--- src/rtl/mealy_stim_tx.sv ---
// Serial frame transmitter for a two-consecutive-ones Mealy detector.
// Sends a parallel word MSB-first with a trailing guard 0 and reports the expected z=1 count.
module mealy_stim_tx #(
    parameter int unsigned DATA_W = 8,
    parameter int unsigned LEN_W  = $clog2(DATA_W + 1)
) (
    input  logic              i_clock,
    input  logic              i_reset,
    input  logic              i_load_valid,
    output logic              o_load_ready,
    input  logic [DATA_W-1:0] i_load_data,
    input  logic [LEN_W-1:0]  i_load_len,
    output logic              o_w,
    output logic              o_w_valid,
    output logic              o_done,
    output logic [LEN_W-1:0]  o_exp_count
);

    typedef enum logic [1:0] {
        StIdle,
        StShift,
        StGuard
    } state_e;

    state_e             r_state;
    logic [DATA_W-1:0]  r_shreg;
    logic [LEN_W-1:0]   r_bits_left;
    logic               r_prev;
    logic [LEN_W-1:0]   r_run;
    logic               r_w;
    logic               r_w_valid;
    logic               r_done;
    logic [LEN_W-1:0]   r_exp_count;

    state_e             w_state_nxt;
    logic [DATA_W-1:0]  w_shreg_nxt;
    logic [LEN_W-1:0]   w_bits_left_nxt;
    logic               w_prev_nxt;
    logic [LEN_W-1:0]   w_run_nxt;
    logic               w_w_nxt;
    logic               w_w_valid_nxt;
    logic               w_done_nxt;
    logic [LEN_W-1:0]   w_exp_count_nxt;

    logic               w_handshake;
    logic [LEN_W-1:0]   w_len;
    logic [DATA_W-1:0]  w_aligned;
    logic               w_head;
    logic               w_next_bit;

    assign o_load_ready = (r_state == StIdle) && !i_reset;
    assign w_handshake  = i_load_valid && o_load_ready;
    assign w_len        = (i_load_len > LEN_W'(DATA_W)) ? LEN_W'(DATA_W) : i_load_len;
    // Left-align the frame so its first bit sits in the MSB.
    assign w_aligned    = i_load_data << (LEN_W'(DATA_W) - w_len);
    assign w_head       = w_aligned[DATA_W-1];
    assign w_next_bit   = r_shreg[DATA_W-1];

    assign o_w          = r_w;
    assign o_w_valid    = r_w_valid;
    assign o_done       = r_done;
    assign o_exp_count  = r_exp_count;

    always_comb begin
        w_state_nxt     = r_state;
        w_shreg_nxt     = r_shreg;
        w_bits_left_nxt = r_bits_left;
        w_prev_nxt      = r_prev;
        w_run_nxt       = r_run;
        w_exp_count_nxt = r_exp_count;
        w_w_nxt         = 1'b0;
        w_w_valid_nxt   = 1'b0;
        w_done_nxt      = 1'b0;

        unique case (r_state)
            StIdle: begin
                if (w_handshake) begin
                    if (w_len == '0) begin
                        w_done_nxt      = 1'b1;
                        w_exp_count_nxt = '0;
                    end else begin
                        // First bit goes out on the capture edge; prev=0 so it never counts.
                        w_state_nxt     = StShift;
                        w_w_nxt         = w_head;
                        w_w_valid_nxt   = 1'b1;
                        w_shreg_nxt     = w_aligned << 1;
                        w_bits_left_nxt = w_len - 1'b1;
                        w_prev_nxt      = w_head;
                        w_run_nxt       = '0;
                    end
                end
            end
            StShift: begin
                if (r_bits_left != '0) begin
                    w_w_nxt         = w_next_bit;
                    w_w_valid_nxt   = 1'b1;
                    w_shreg_nxt     = r_shreg << 1;
                    w_bits_left_nxt = r_bits_left - 1'b1;
                    w_run_nxt       = r_run + LEN_W'(r_prev & w_next_bit);
                    w_prev_nxt      = w_next_bit;
                end else begin
                    w_state_nxt     = StGuard;
                    w_done_nxt      = 1'b1;
                    w_exp_count_nxt = r_run;
                end
            end
            StGuard: begin
                w_state_nxt = StIdle;
            end
            default: begin
                w_state_nxt = StIdle;
            end
        endcase
    end

    always_ff @(posedge i_clock) begin
        if (i_reset) begin
            r_state     <= StIdle;
            r_shreg     <= '0;
            r_bits_left <= '0;
            r_prev      <= 1'b0;
            r_run       <= '0;
            r_w         <= 1'b0;
            r_w_valid   <= 1'b0;
            r_done      <= 1'b0;
            r_exp_count <= '0;
        end else begin
            r_state     <= w_state_nxt;
            r_shreg     <= w_shreg_nxt;
            r_bits_left <= w_bits_left_nxt;
            r_prev      <= w_prev_nxt;
            r_run       <= w_run_nxt;
            r_w         <= w_w_nxt;
            r_w_valid   <= w_w_valid_nxt;
            r_done      <= w_done_nxt;
            r_exp_count <= w_exp_count_nxt;
        end
    end

endmodule

--- config.mk ---
export PLATFORM = ihp-sg13g2
export DESIGN_NAME = mealy_stim_tx
export DESIGN_NICKNAME = d
export VERILOG_FILES = /design/src/rtl/mealy_stim_tx.sv
export SDC_FILE = /design/constraint.sdc
export NUM_CORES = 1
export LEC_CHECK = 0
export BUFFER_PORTS_ARGS = -buffer_cell sg13g2_buf_2
export CORE_MARGIN = 35
export CORE_UTILIZATION = 55
export CTS_CLUSTER_SIZE = 8
export DETAILED_ROUTE_END_ITERATION = 16
export PLACE_DENSITY = 0.75
export SLEW_MARGIN = 20
export SYNTH_ARGS = -nofsm -noshare
export SYNTH_HDL_FRONTEND = slang
export SYNTH_SLANG_ARGS = --single-unit
--- constraint.sdc ---
create_clock -name i_clock -period 1.4 [get_ports i_clock]
set_input_delay 0.07 -clock i_clock [delete_from_list [all_inputs] [get_ports i_clock]]
set_output_delay 0.07 -clock i_clock [all_outputs]
set_load 0.02 [all_outputs]
**Word-level counts from Yosys, hierarchy flattened**

Cells that the tools add are included.

- Flip-flop bits (word level): 26
- Bits of input ports: 15
- Output and inout bits: 8
- Word-level logic and storage cells: 69

- Add/sub/neg operators: 4
- $lt $le $gt $ge: 1
- Equal/unequal tests: 6
- Shifts and indexed selects: 1
- Muxes and demuxes: 37
- Bitwise logic cells: 1
- Reductions and logical operators: 10

Operators with widths:

| cell | count |
|---|---|
| $mux W4 | 10 |
| $mux W8 | 3 |
| $pmux W4 S2 | 3 |
| $pmux W8 S2 | 1 |
| $mux W1 | 12 |
| $ne A2 B2 Y1 const B | 4 |
| $pmux W1 S2 | 4 |
| $reduce_and A4 Y1 | 2 |
| $shl A8 B4 Y8 | 1 |
| $sub A4 B1 Y4 const B | 2 |
| $mux W2 | 3 |
| $add A4 B1 Y4 | 1 |
| $gt A4 B4 Y1 const B | 1 |
| $logic_not A4 Y1 | 1 |
| $pmux W2 S2 | 1 |
| $reduce_bool A4 Y1 | 1 |
| $sub A4 B4 Y4 const A | 1 |
| $reduce_and A3 Y1 | 1 |
| $eq A2 B1 Y1 const B | 1 |
| $logic_and A1 B1 Y1 | 2 |
| $logic_not A2 Y1 | 1 |
| $ne A2 B1 Y1 const B | 1 |
| $reduce_bool A2 Y1 | 1 |
| $and A1 B1 Y1 | 1 |
| $logic_not A1 Y1 | 1 |

**Depth between registers and ports, before layout**

Gate-level depths: netlist of the first run.

- Depth in word-level cells: 7
- Gate-level depth with buffers: 8
- Mapped depth without buffers: 6

**Worst setup path after synthesis of the first run**

OpenSTA, ideal clock, no wires.

- Kind: flip-flop to flip-flop
- Start point: reg r_state[0]
- End point: reg r_bits_left[1]
- Library setup time: 0.124 ns
- Arrival time: 0.962 ns
- Path slack: 0.314 ns
- Stages on the path, launching flop included: 8
- Clock period less this slack: 1.086 ns
- Cells stage by stage: dfrbpq_1 > nor3_2 > a22oi_1 > nor2b_1 > buf_4 > buf_8 > nand3_1 > a21oi_1

- Word-level cells in the longest chain between the ends: 5

Ends and longest elaborated chain:

| item | line | source |
|---|---|---|
| from (decl) | 25 | `state_e r_state;` |
| from (signal assigned) | 118 | `r_state <= StIdle;` |
| from (signal assigned) | 128 | `r_state <= w_state_nxt;` |
| $logic_not A2 Y1 | 51 | `assign o_load_ready = (r_state == StIdle) && !i_reset;` |
| $logic_and A1 B1 Y1 | 51 |  |
| net o_load_ready | 10 | `output logic o_load_ready,` |
| $logic_and A1 B1 Y1 | 52 | `assign w_handshake = i_load_valid && o_load_ready;` |
| $ne A2 B2 Y1 (no line) | -- |  |
| $reduce_and A4 Y1 (no line) | -- |  |
| to (signal assigned) | 130 | `r_bits_left <= w_bits_left_nxt;` |
| to (decl) | 27 | `logic [LEN_W-1:0] r_bits_left;` |

The timed path passes the listed nets, and every way through them passes these cells.
A chain may end at the register's enable or synchronous reset.

**Worst setup path after layout of the first run**

- Start point: reg r_state[0]
- End point: reg r_shreg[7]

- Word-level cells in the longest chain between the ends: 5

Ends and longest elaborated chain:

| item | line | source |
|---|---|---|
| $logic_not A2 Y1 | 51, 75 |  |
| $logic_and A1 B1 Y1 | 51 |  |
| $logic_and A1 B1 Y1 | 52 |  |
| $ne A2 B2 Y1 (no line) | -- |  |
| $reduce_and A4 Y1 (no line) | -- |  |
| to (signal assigned) | 129 | `r_shreg <= w_shreg_nxt;` |
| to (decl) | 26 | `logic [DATA_W-1:0] r_shreg;` |

Several ways; a longest one is shown, not always the timed one.

==> report_table.html, run 1 <==
<table>
<tr><th>Metric</th><th>Value</th></tr>
<tr><th colspan="2">Critical path</th></tr>
<tr><td>CP max stage cell</td><td>dfrbpq_1</td></tr>
<tr><td>Startpoint of the most critical register-to-register path</td><td>r_state[0]$_SDFFE_PP0P_</td></tr>
<tr><td>Critical path depth in cells</td><td>6</td></tr>
<tr><td>End of the worst register-to-register path</td><td>r_shreg[7]$_SDFFE_PP0P_</td></tr>
<tr><td>Data arrival time of the critical path</td><td>1.36 ns</td></tr>
<tr><td>Worst-path cell chain</td><td>nor2b_2 -&gt; a22oi_1 -&gt; nor2b_1 -&gt; buf_1 -&gt; o21ai_1 -&gt; a21oi_1</td></tr>
<tr><td>Family of cells with the greatest summed delay on the critical path</td><td>simple AND/OR/NAND/NOR gates</td></tr>
<tr><td>Longest individual stage delay on the worst path</td><td>0.25 ns</td></tr>
<tr><td>Data required, critical path</td><td>1.47 ns</td></tr>
<tr><td>R2r worst-path depth</td><td>6</td></tr>
<tr><td>Kind of capture point of the worst setup path</td><td>flip-flop</td></tr>
<tr><td>CP Class</td><td>flip-flop to flip-flop</td></tr>
<tr><td>Maximum fanout count along the critical path</td><td>7</td></tr>
<tr><td>Launching element type of the critical path</td><td>flip-flop</td></tr>
<tr><td>Buf/Inv on CP</td><td>1</td></tr>
<tr><td>Reg2reg setup slack</td><td>0.11 ns</td></tr>
<tr><th colspan="2">Final layout</th></tr>
<tr><td>Fraction of layout cells with a size suffix above 1</td><td>14.8%</td></tr>
<tr><td>Count of filler cells inserted in the layout</td><td>262</td></tr>
<tr><td>Number of nets in the finished design</td><td>278</td></tr>
<tr><td>Number of antenna repair diodes</td><td>0</td></tr>
<tr><td>Final std cell area, no fill</td><td>3430 um^2</td></tr>
<tr><td>Layout overhead on the synthesized area</td><td>15.2%</td></tr>
<tr><th colspan="2">Timing</th></tr>
<tr><td>Least-Margin Pin Slew</td><td>0.381 ns</td></tr>
<tr><td>Number of max-fanout violations in the final report</td><td>0</td></tr>
<tr><td>Worst Skew</td><td>0.00303 ns</td></tr>
<tr><td>Number of hold-slack violations in the final timing report</td><td>0</td></tr>
<tr><td>Final period demand of the worst path</td><td>1.29 ns</td></tr>
<tr><td>Final setup violating endpoints</td><td>0</td></tr>
<tr><td>Upper clock frequency limit</td><td>0.777 GHz</td></tr>
<tr><td>Share of the clock period used by the worst path after layout</td><td>92.0%</td></tr>
<tr><td>Final Slew Violations</td><td>0</td></tr>
<tr><td>Slew margin rel.</td><td>84.8%</td></tr>
<tr><td>Least setup slack across all paths after layout</td><td>0.112 ns</td></tr>
<tr><td>Post-route setup TNS</td><td>0 ns</td></tr>
<tr><td>Unrepaired setup endpoints after global routing</td><td>false</td></tr>
<tr><th colspan="2">Drt</th></tr>
<tr><td>Post-DR wirelength/cell</td><td>23.7 um</td></tr>
<tr><td>Violation count after the first detailed-routing iteration</td><td>135</td></tr>
<tr><td>Detailed Routing Iterations Pass 1</td><td>4</td></tr>
<tr><td>DRT Metal2 WL</td><td>3.45 mm</td></tr>
<tr><td>Metal4 wirelength from detailed routing</td><td>274 um</td></tr>
<tr><td>DRT antenna net count</td><td>0</td></tr>
<tr><td># DRC</td><td>0</td></tr>
<tr><td>DR vias/cell</td><td>6.14</td></tr>
<tr><td>Routed wire length</td><td>6.27 mm</td></tr>
<tr><td>Metal3 Wirelength</td><td>2.54 mm</td></tr>
<tr><td>DR vias</td><td>1621</td></tr>
<tr><th colspan="2">Clocking</th></tr>
<tr><td>Clock tree root buffer cell</td><td>buf_4</td></tr>
<tr><td>Reg clk slew, reported paths</td><td>0.05 ns</td></tr>
<tr><td>CTS H-tree depth</td><td>2</td></tr>
<tr><td>TritonCTS clock tree</td><td>done</td></tr>
<tr><td>Post-CTS setup repair buffer count</td><td>0</td></tr>
<tr><td>CTS Buffer Depth</td><td>2</td></tr>
<tr><td>Clock sinks</td><td>25</td></tr>
<tr><td>Number of buffers inserted by hold repair at cts</td><td>0</td></tr>
<tr><td>Clock insertion delay at the later pin of the skew report</td><td>0.20 ns</td></tr>
<tr><td>Number of clock buffers inserted by TritonCTS</td><td>5</td></tr>
<tr><td>Resized Gates After CTS</td><td>0</td></tr>
<tr><th colspan="2">Min path</th></tr>
<tr><td>Hold Path Origin</td><td>i_reset</td></tr>
<tr><td>Count of cells along the worst hold path</td><td>2</td></tr>
<tr><td>Worst-case hold path end point</td><td>r_run[0]$_SDFFE_PP0P_</td></tr>
<tr><td>Path category of the worst min-delay check</td><td>input pin to flip-flop</td></tr>
<tr><th colspan="2">Floorplanning</th></tr>
<tr><td>Total I/O pin count</td><td>23</td></tr>
<tr><td>Die height</td><td>144 um</td></tr>
<tr><td>Die boundary width</td><td>144 um</td></tr>
<tr><td>Rows</td><td>18</td></tr>
<tr><td>Number of well-tap cells placed</td><td>0</td></tr>
<tr><td>Floorplan die area</td><td>20600 um^2</td></tr>
<tr><td>Area of the core region</td><td>5000 um^2</td></tr>
<tr><td>Starting utilization of the core area</td><td>59.7%</td></tr>
<tr><th colspan="2">Placement</th></tr>
<tr><td>Total half-perimeter wirelength after legalization and detailed placement</td><td>5.22 mm</td></tr>
<tr><td>Routability congestion estimate</td><td>0.508</td></tr>
<tr><td>Placed standard-cell area</td><td>3350 um^2</td></tr>
<tr><td>Port bufs</td><td>22</td></tr>
<tr><td>Worst slack at placement</td><td>0.140 ns</td></tr>
<tr><th colspan="2">GRT</th></tr>
<tr><td>Antenna violations before repair</td><td>0</td></tr>
<tr><td>Vias in the first global route</td><td>1578</td></tr>
<tr><td>Total congestion overflow after global routing</td><td>0</td></tr>
<tr><td>Maximum number of pins on one net before global-route repair</td><td>9</td></tr>
<tr><td>Wire length of the first global-routing pass</td><td>9.70 mm</td></tr>
<tr><td>GRT Resource Usage Total</td><td>4.15%</td></tr>
<tr><th colspan="2">Flow run</th></tr>
<tr><td>Max cap viols</td><td>0</td></tr>
<tr><th colspan="2">Synthesis</th></tr>
<tr><td>Number of synthesized register bits</td><td>25</td></tr>
<tr><td>Post-synth cell types</td><td>34</td></tr>
<tr><td>Syn avg cell area</td><td>14.6 um^2</td></tr>
<tr><td>Post-synth top cells</td><td>dfrbpq_1 (25), a21oi_1 (24), o21ai_1 (23)</td></tr>
<tr><td>Leading register cell type out of synthesis</td><td>dfrbpq_1</td></tr>
<tr><td>Synthesized instance count</td><td>204</td></tr>
<tr><td>Cell types with the largest area share after synthesis</td><td>dfrbpq_1 (41%), a21oi_1 (7.3%), o21ai_1 (7.0%), nor2_1 (5.1%), nand2_1 (4.1%)</td></tr>
<tr><td>Fraction of post-synthesis cell area in the top cell type by area</td><td>41.1%</td></tr>
<tr><td>Area leader, netlist</td><td>dfrbpq_1</td></tr>
<tr><td>Most frequently used cell type in the post-synthesis netlist</td><td>dfrbpq_1</td></tr>
<tr><td>Share of the yosys chip area belonging to registers</td><td>41.1%</td></tr>
<tr><td>Synth Cell Area</td><td>2980 um^2</td></tr>
<tr><td>Yosys Warn Count</td><td>1</td></tr>
<tr><th colspan="2">Power and ir drop</th></tr>
<tr><td>Peak supply drop</td><td>0.00135 V</td></tr>
<tr><td>Leakage</td><td>111 nW</td></tr>
<tr><td>Areal power density over the cells</td><td>482 nW/um^2</td></tr>
<tr><th colspan="2">Status</th></tr>
<tr><td>Outcome</td><td>finished clean</td></tr>
</table>
layout make-up:
class | count | area [um^2] | share of cell area [%]
repair buffers | 38 | 316 | 9.19
inverters | 12 | 65.3 | 1.90
multi-input cells | 156 | 1560 | 45.4
flip-flops and latches | 25 | 1220 | 35.7
clock buffers | 5 | 72.6 | 2.11
clock inverters | 3 | 16.3 | 0.475
tie cells | 25 | 181 | 5.28
metal layers:
layer / vias up / track usage [%] / part of all wire, %
Metal1: 834 / - / -
Metal2: 736 / 11.2 / 55
Metal3: 51 / 6.01 / 41
Metal4: 0 / 0 / 4.4
Metal5: - / 0 / 0
cells by family after synthesis:
family                 share of synthesized area, %
flip-flops                                     41.1
AND/OR/NAND/NOR                                25.7
buffers and inverters                          6.39
other                                         0.243
AO/OA/AOI/OAI                                  22.8
multiplexers                                   3.77
placed cells by master, fill, tap and decap left out, drive strengths merged:
master  instances
inv            15
or3             1
or2             4
or4             1
nor3            7
o21ai          23
mux2            2
a221oi          6
nand2          18
nand3           5
nor4            3
a22oi           9
a21oi          26
nand4           1
nand3b          2
nor2b           7
tiehi          25
nor2           25
nand2b          6
dfrbpq         25
a21o            3
and2            5
mux4            2
buf            43
report_power, final:
group	switching (W)	total [W]	internal, W
sequential	0.0000266	0.00106	0.00104
combinational	0.000184	0.000299	0.000115
clock	0.000154	0.000293	0.000138
total	0.000365	0.00166	0.00129
flip-flops by register name, summed over array words and instances (netlist names):
| register | count |
|---|---|
| o_exp_count | 4 |
| r_state | 2 |
| r_bits_left | 4 |
| o_done | 1 |
| o_w | 1 |
| r_shreg | 7 |
| r_prev | 1 |
| o_w_valid | 1 |
| r_run | 4 |
how the worst max path moves through the flow:
stage / from / endpoint / slack (ns)
final: r_state[0]$_SDFFE_PP0P_ / r_shreg[7]$_SDFFE_PP0P_ / 0.11
after global routing: r_state[0]$_SDFFE_PP0P_ / r_shreg[7]$_SDFFE_PP0P_ / 0.005
after CTS: r_state[0]$_SDFFE_PP0P_ / r_shreg[7]$_SDFFE_PP0P_ / 0.12
after detailed placement: r_state[0]$_SDFFE_PP0P_ / r_shreg[7]$_SDFFE_PP0P_ / 0.14
after global placement: r_state[0]$_SDFFE_PP0P_ / r_prev$_SDFFE_PP0P_ / 0.18
after floorplan: r_state[0]$_SDFFE_PP0P_ / r_bits_left[1]$_SDFFE_PP0P_ / 0.31
metrics by stage:
step	std cells	util (%)	total power (W)	hold WS, ns
global placement	256	67.0	0.00136	0.238
floorplan	228	-	0.00129	0.165
CTS	264	68.7	0.00166	0.0234
finish	264	68.7	0.00166	0.0378
global route	264	68.7	0.00172	0.0216
detailed placement	256	67.0	0.00137	0.241
Power figures use the tool's default switching activity.
==> run 2, diff against run 1 <==
--- a/config.mk
+++ b/config.mk
@@ -6,8 +6,9 @@
 export NUM_CORES = 1
 export LEC_CHECK = 0
 export BUFFER_PORTS_ARGS = -buffer_cell sg13g2_buf_2
+export CORE_ASPECT_RATIO = 1.1
 export CORE_MARGIN = 35
-export CORE_UTILIZATION = 55
+export CORE_UTILIZATION = 52
 export CTS_CLUSTER_SIZE = 8
 export DETAILED_ROUTE_END_ITERATION = 16
 export PLACE_DENSITY = 0.75
==> constraint.sdc (replaced) <==
create_clock -name i_clock -period 1.1 [get_ports i_clock]
set_input_delay 0.055 -clock i_clock [delete_from_list [all_inputs] [get_ports i_clock]]
set_output_delay 0.055 -clock i_clock [all_outputs]
set_load 0.02 [all_outputs]
==> run 2 against run 1 <==
Compared with the run above:
- die area increased by 3.0%
- final area rose by 7.0%
- critical path depth is the same
- sequential power grew 27%
- clock skew rose by 0.0031 ns
- utilization fell by 1.2 points
- non-clock buffer count up 21
- largest cell class unchanged
==> report_table.html, run 2 (same netlist as run 1, synthesis figures left out) <==
<table>
<tr><th>Metric</th><th>Value</th></tr>
<tr><th colspan="2">Status</th></tr>
<tr><td>Outcome</td><td>finished clean</td></tr>
<tr><th colspan="2">Power and ir drop</th></tr>
<tr><td>Share of power burned in the clock network</td><td>17.2% (-0.5 points)</td></tr>
<tr><td>Peak supply drop</td><td>0.00721 V (+430%)</td></tr>
<tr><td>Share of power burned in registers</td><td>62.1% (-2.1 points)</td></tr>
<tr><td>Internal power</td><td>0.00169 W (+31%)</td></tr>
<tr><td>Leakage</td><td>125 nW (+12%)</td></tr>
<tr><td>Areal power density over the cells</td><td>591 nW/um^2 (+23%)</td></tr>
<tr><td>NetSw</td><td>0.000483 W (+32%)</td></tr>
<tr><td>Fraction of power consumed by combinational cells</td><td>20.7% (+2.6 points)</td></tr>
<tr><td>Net switching fraction of the power</td><td>22.2% (+0.17 points)</td></tr>
<tr><th colspan="2">Critical path</th></tr>
<tr><td>Buf/Inv on CP</td><td>2 (+1)</td></tr>
<tr><td>Maximum fanout count along the critical path</td><td>6 (-1)</td></tr>
<tr><td>CP max stage cell</td><td>dfrbpq_2</td></tr>
<tr><td>Data arrival time of the critical path</td><td>1.15 ns (-0.21 ns)</td></tr>
<tr><td>Worst-path cell chain</td><td>nor2b_2 -&gt; buf_1 -&gt; nand2_2 -&gt; a221oi_1 -&gt; buf_2 -&gt; nor2b_1</td></tr>
<tr><td>Longest individual stage delay on the worst path</td><td>0.21 ns (-0.04 ns)</td></tr>
<tr><td>Kind of capture point of the worst setup path</td><td>flip-flop</td></tr>
<tr><td>Data required, critical path</td><td>1.16 ns (-0.31 ns)</td></tr>
<tr><td>Family of cells with the greatest summed delay on the critical path</td><td>simple AND/OR/NAND/NOR gates</td></tr>
<tr><td>Launching element type of the critical path</td><td>flip-flop</td></tr>
<tr><td>CP Class</td><td>flip-flop to flip-flop</td></tr>
<tr><th colspan="2">Clocking</th></tr>
<tr><td>CTS H-tree depth</td><td>2 (unchanged)</td></tr>
<tr><td>Clock insertion delay at the later pin of the skew report</td><td>0.20 ns (about the same)</td></tr>
<tr><td>Number of clock buffers inserted by TritonCTS</td><td>5 (unchanged)</td></tr>
<tr><td>Reg clk slew, reported paths</td><td>0.05 ns (about the same)</td></tr>
<tr><td>Number of buffers inserted by hold repair at cts</td><td>0 (unchanged)</td></tr>
<tr><td>CTS Buffer Depth</td><td>2 (unchanged)</td></tr>
<tr><td>Clock tree root buffer cell</td><td>buf_4</td></tr>
<tr><td>TritonCTS clock tree</td><td>done</td></tr>
<tr><td>Clock sinks</td><td>25 (unchanged)</td></tr>
<tr><th colspan="2">Timing</th></tr>
<tr><td>Number of hold-slack violations in the final timing report</td><td>0 (unchanged)</td></tr>
<tr><td>Final Slew Violations</td><td>0 (unchanged)</td></tr>
<tr><td>Post-route setup TNS</td><td>0 ns (unchanged)</td></tr>
<tr><td>Worst Skew</td><td>0.00610 ns (+0.00307 ns)</td></tr>
<tr><td>Number of max-fanout violations in the final report</td><td>0 (unchanged)</td></tr>
<tr><td>Slew margin rel.</td><td>89.8% (+5.0 points)</td></tr>
<tr><td>Unrepaired setup endpoints after global routing</td><td>true</td></tr>
<tr><td>Upper clock frequency limit</td><td>0.923 GHz (+19%)</td></tr>
<tr><td>Final setup violating endpoints</td><td>0 (unchanged)</td></tr>
<tr><td>Least-Margin Pin Slew</td><td>0.257 ns (-0.124 ns)</td></tr>
<tr><td>Final period demand of the worst path</td><td>1.08 ns (-0.204 ns)</td></tr>
<tr><td>Least setup slack across all paths after layout</td><td>0.0167 ns (-0.0957 ns)</td></tr>
<tr><td>Share of the clock period used by the worst path after layout</td><td>98.5% (+6.5 points)</td></tr>
<tr><th colspan="2">Floorplanning</th></tr>
<tr><td>Die boundary width</td><td>142 um (-1.0%)</td></tr>
<tr><td>Number of well-tap cells placed</td><td>0 (unchanged)</td></tr>
<tr><td>Floorplan die area</td><td>21200 um^2 (+3.0%)</td></tr>
<tr><td>Die height</td><td>149 um (+4.0%)</td></tr>
<tr><td>Starting utilization of the core area</td><td>54.8% (-4.9 points)</td></tr>
<tr><td>Area of the core region</td><td>5440 um^2 (+8.9%)</td></tr>
<tr><td>Rows</td><td>20 (+2)</td></tr>
<tr><td>Total I/O pin count</td><td>23 (unchanged)</td></tr>
<tr><th colspan="2">GRT</th></tr>
<tr><td>GRT Resource Usage Total</td><td>4.05% (-0.11 points)</td></tr>
<tr><td>Vias in the first global route</td><td>1654 (+4.8%)</td></tr>
<tr><td>Total congestion overflow after global routing</td><td>0 (unchanged)</td></tr>
<tr><td>Wire length of the first global-routing pass</td><td>9.92 mm (+2.3%)</td></tr>
<tr><td>Antenna violations before repair</td><td>0 (unchanged)</td></tr>
<tr><td>Maximum number of pins on one net before global-route repair</td><td>9 (unchanged)</td></tr>
<tr><th colspan="2">Final layout</th></tr>
<tr><td>Most common library cell in the layout ignoring fill and taps</td><td>buf_2</td></tr>
<tr><td>Max FFs per register</td><td>7 (unchanged)</td></tr>
<tr><td>Count of filler cells inserted in the layout</td><td>300 (+15%)</td></tr>
<tr><td>Layout overhead on the synthesized area</td><td>23.3%</td></tr>
<tr><td>Final std cell area, no fill</td><td>3680 um^2 (+7.0%)</td></tr>
<tr><td>Number of antenna repair diodes</td><td>0 (unchanged)</td></tr>
<tr><td>Number of nets in the finished design</td><td>299 (+7.6%)</td></tr>
<tr><td>Footprint of the multi-input gates</td><td>1600 um^2 (+2.9%)</td></tr>
<tr><td>Area occupied by registers</td><td>1230 um^2 (+0.44%)</td></tr>
<tr><td>Most frequent cells in the layout</td><td>buf_2 (30), buf_1 (27), tiehi (25)</td></tr>
<tr><td>Fraction of layout cells with a size suffix above 1</td><td>21.1% (+6.3 points)</td></tr>
<tr><td>Register with the most flip-flops</td><td>r_shreg</td></tr>
<tr><th colspan="2">Placement</th></tr>
<tr><td>Routability congestion estimate</td><td>0.501 (-1.3%)</td></tr>
<tr><td>Placed standard-cell area</td><td>3460 um^2 (+3.5%)</td></tr>
<tr><td>Total half-perimeter wirelength after legalization and detailed placement</td><td>5.04 mm (-3.5%)</td></tr>
<tr><td>Worst slack at placement</td><td>-0.0428 ns (-0.183 ns)</td></tr>
<tr><td>Port bufs</td><td>22 (unchanged)</td></tr>
<tr><th colspan="2">Drt</th></tr>
<tr><td>Detailed Routing Iterations Pass 1</td><td>4 (unchanged)</td></tr>
<tr><td>DR vias/cell</td><td>5.87 (-4.4%)</td></tr>
<tr><td>DRT antenna net count</td><td>0 (unchanged)</td></tr>
<tr><td>Routed wire length</td><td>6.35 mm (+1.4%)</td></tr>
<tr><td>Violation count after the first detailed-routing iteration</td><td>125 (-7.4%)</td></tr>
<tr><td># DRC</td><td>0 (unchanged)</td></tr>
<tr><td>Post-DR wirelength/cell</td><td>22.3 um (-6.1%)</td></tr>
<tr><td>DR vias</td><td>1673 (+3.2%)</td></tr>
<tr><th colspan="2">Flow run</th></tr>
<tr><td>Max cap viols</td><td>0 (unchanged)</td></tr>
<tr><th colspan="2">Min path</th></tr>
<tr><td>Path category of the worst min-delay check</td><td>input pin to flip-flop</td></tr>
</table>
[run 2: path summary, 6_finish.rpt]
path	slack, ns	end	cells past startpoint	start
setup / recovery	0.02	o_w$_SDFF_PP0_	6	r_state[0]$_SDFFE_PP0P_
hold reg to reg	0.28	r_bits_left[3]$_SDFFE_PP0P_	2	r_bits_left[3]$_SDFFE_PP0P_
hold / removal	0.06	r_bits_left[1]$_SDFFE_PP0P_	2	i_reset
setup reg to reg	0.02	o_w$_SDFF_PP0_	6	r_state[0]$_SDFFE_PP0P_
[run 2: worst register-to-register path, delay by kind of cell, from the launching register on]
kind | cells | stage delay [ns]
AO/OA/AOI/OAI | 1 | 0.16
buffers and inverters | 2 | 0.24
flip-flops | 1 | 0.21
AND/OR/NAND/NOR | 3 | 0.34
[run 2: routing by layer]
layer / GRT usage (%) / wire length, um / vias up
Metal1: - / - / 878
Metal2: 10.5 / 3450 / 753
Metal3: 6.14 / 2720 / 42
Metal4: 0 / 183 / 0
Metal5: 0 / 0 / -
[run 2: per-stage QoR]
stage / total power [W] / hold slack, ns / std cells / utilization, %
floorplan: 0.00164 / 0.150 / 228 / -
global placement: 0.00175 / 0.242 / 271 / 63.6
detailed placement: 0.00176 / 0.244 / 271 / 63.6
CTS: 0.00214 / 0.0359 / 279 / 65.4
global route: 0.00227 / 0.0447 / 285 / 67.5
finish: 0.00217 / 0.0555 / 285 / 67.5
[run 2: what timing repair did]
item                       4_1_cts  5_1_grt
setup endpoints to repair       10       19
setup buffers                    0        7
pin swaps                        1       12
resized for setup                4       14
[run 2: final cells by class]
class / instances / area share [%]
inverters: 12 / 1.78
clock inverters: 3 / 0.444
repair buffers: 59 / 13.8
flip-flops and latches: 25 / 33.5
tie cells: 25 / 4.94
multi-input cells: 156 / 43.6
clock buffers: 5 / 1.97
[run 2: power by group through the flow]
stage | clock network, W | registers [W] | logic (W)
after floorplan | 0 | 0.00136 | 0.000274
after detailed placement | 0 | 0.00136 | 0.000395
after global routing | 0.000424 | 0.00135 | 0.000494
final | 0.000373 | 0.00135 | 0.000450
after CTS | 0.000387 | 0.00135 | 0.000402
after global placement | 0 | 0.00136 | 0.000391
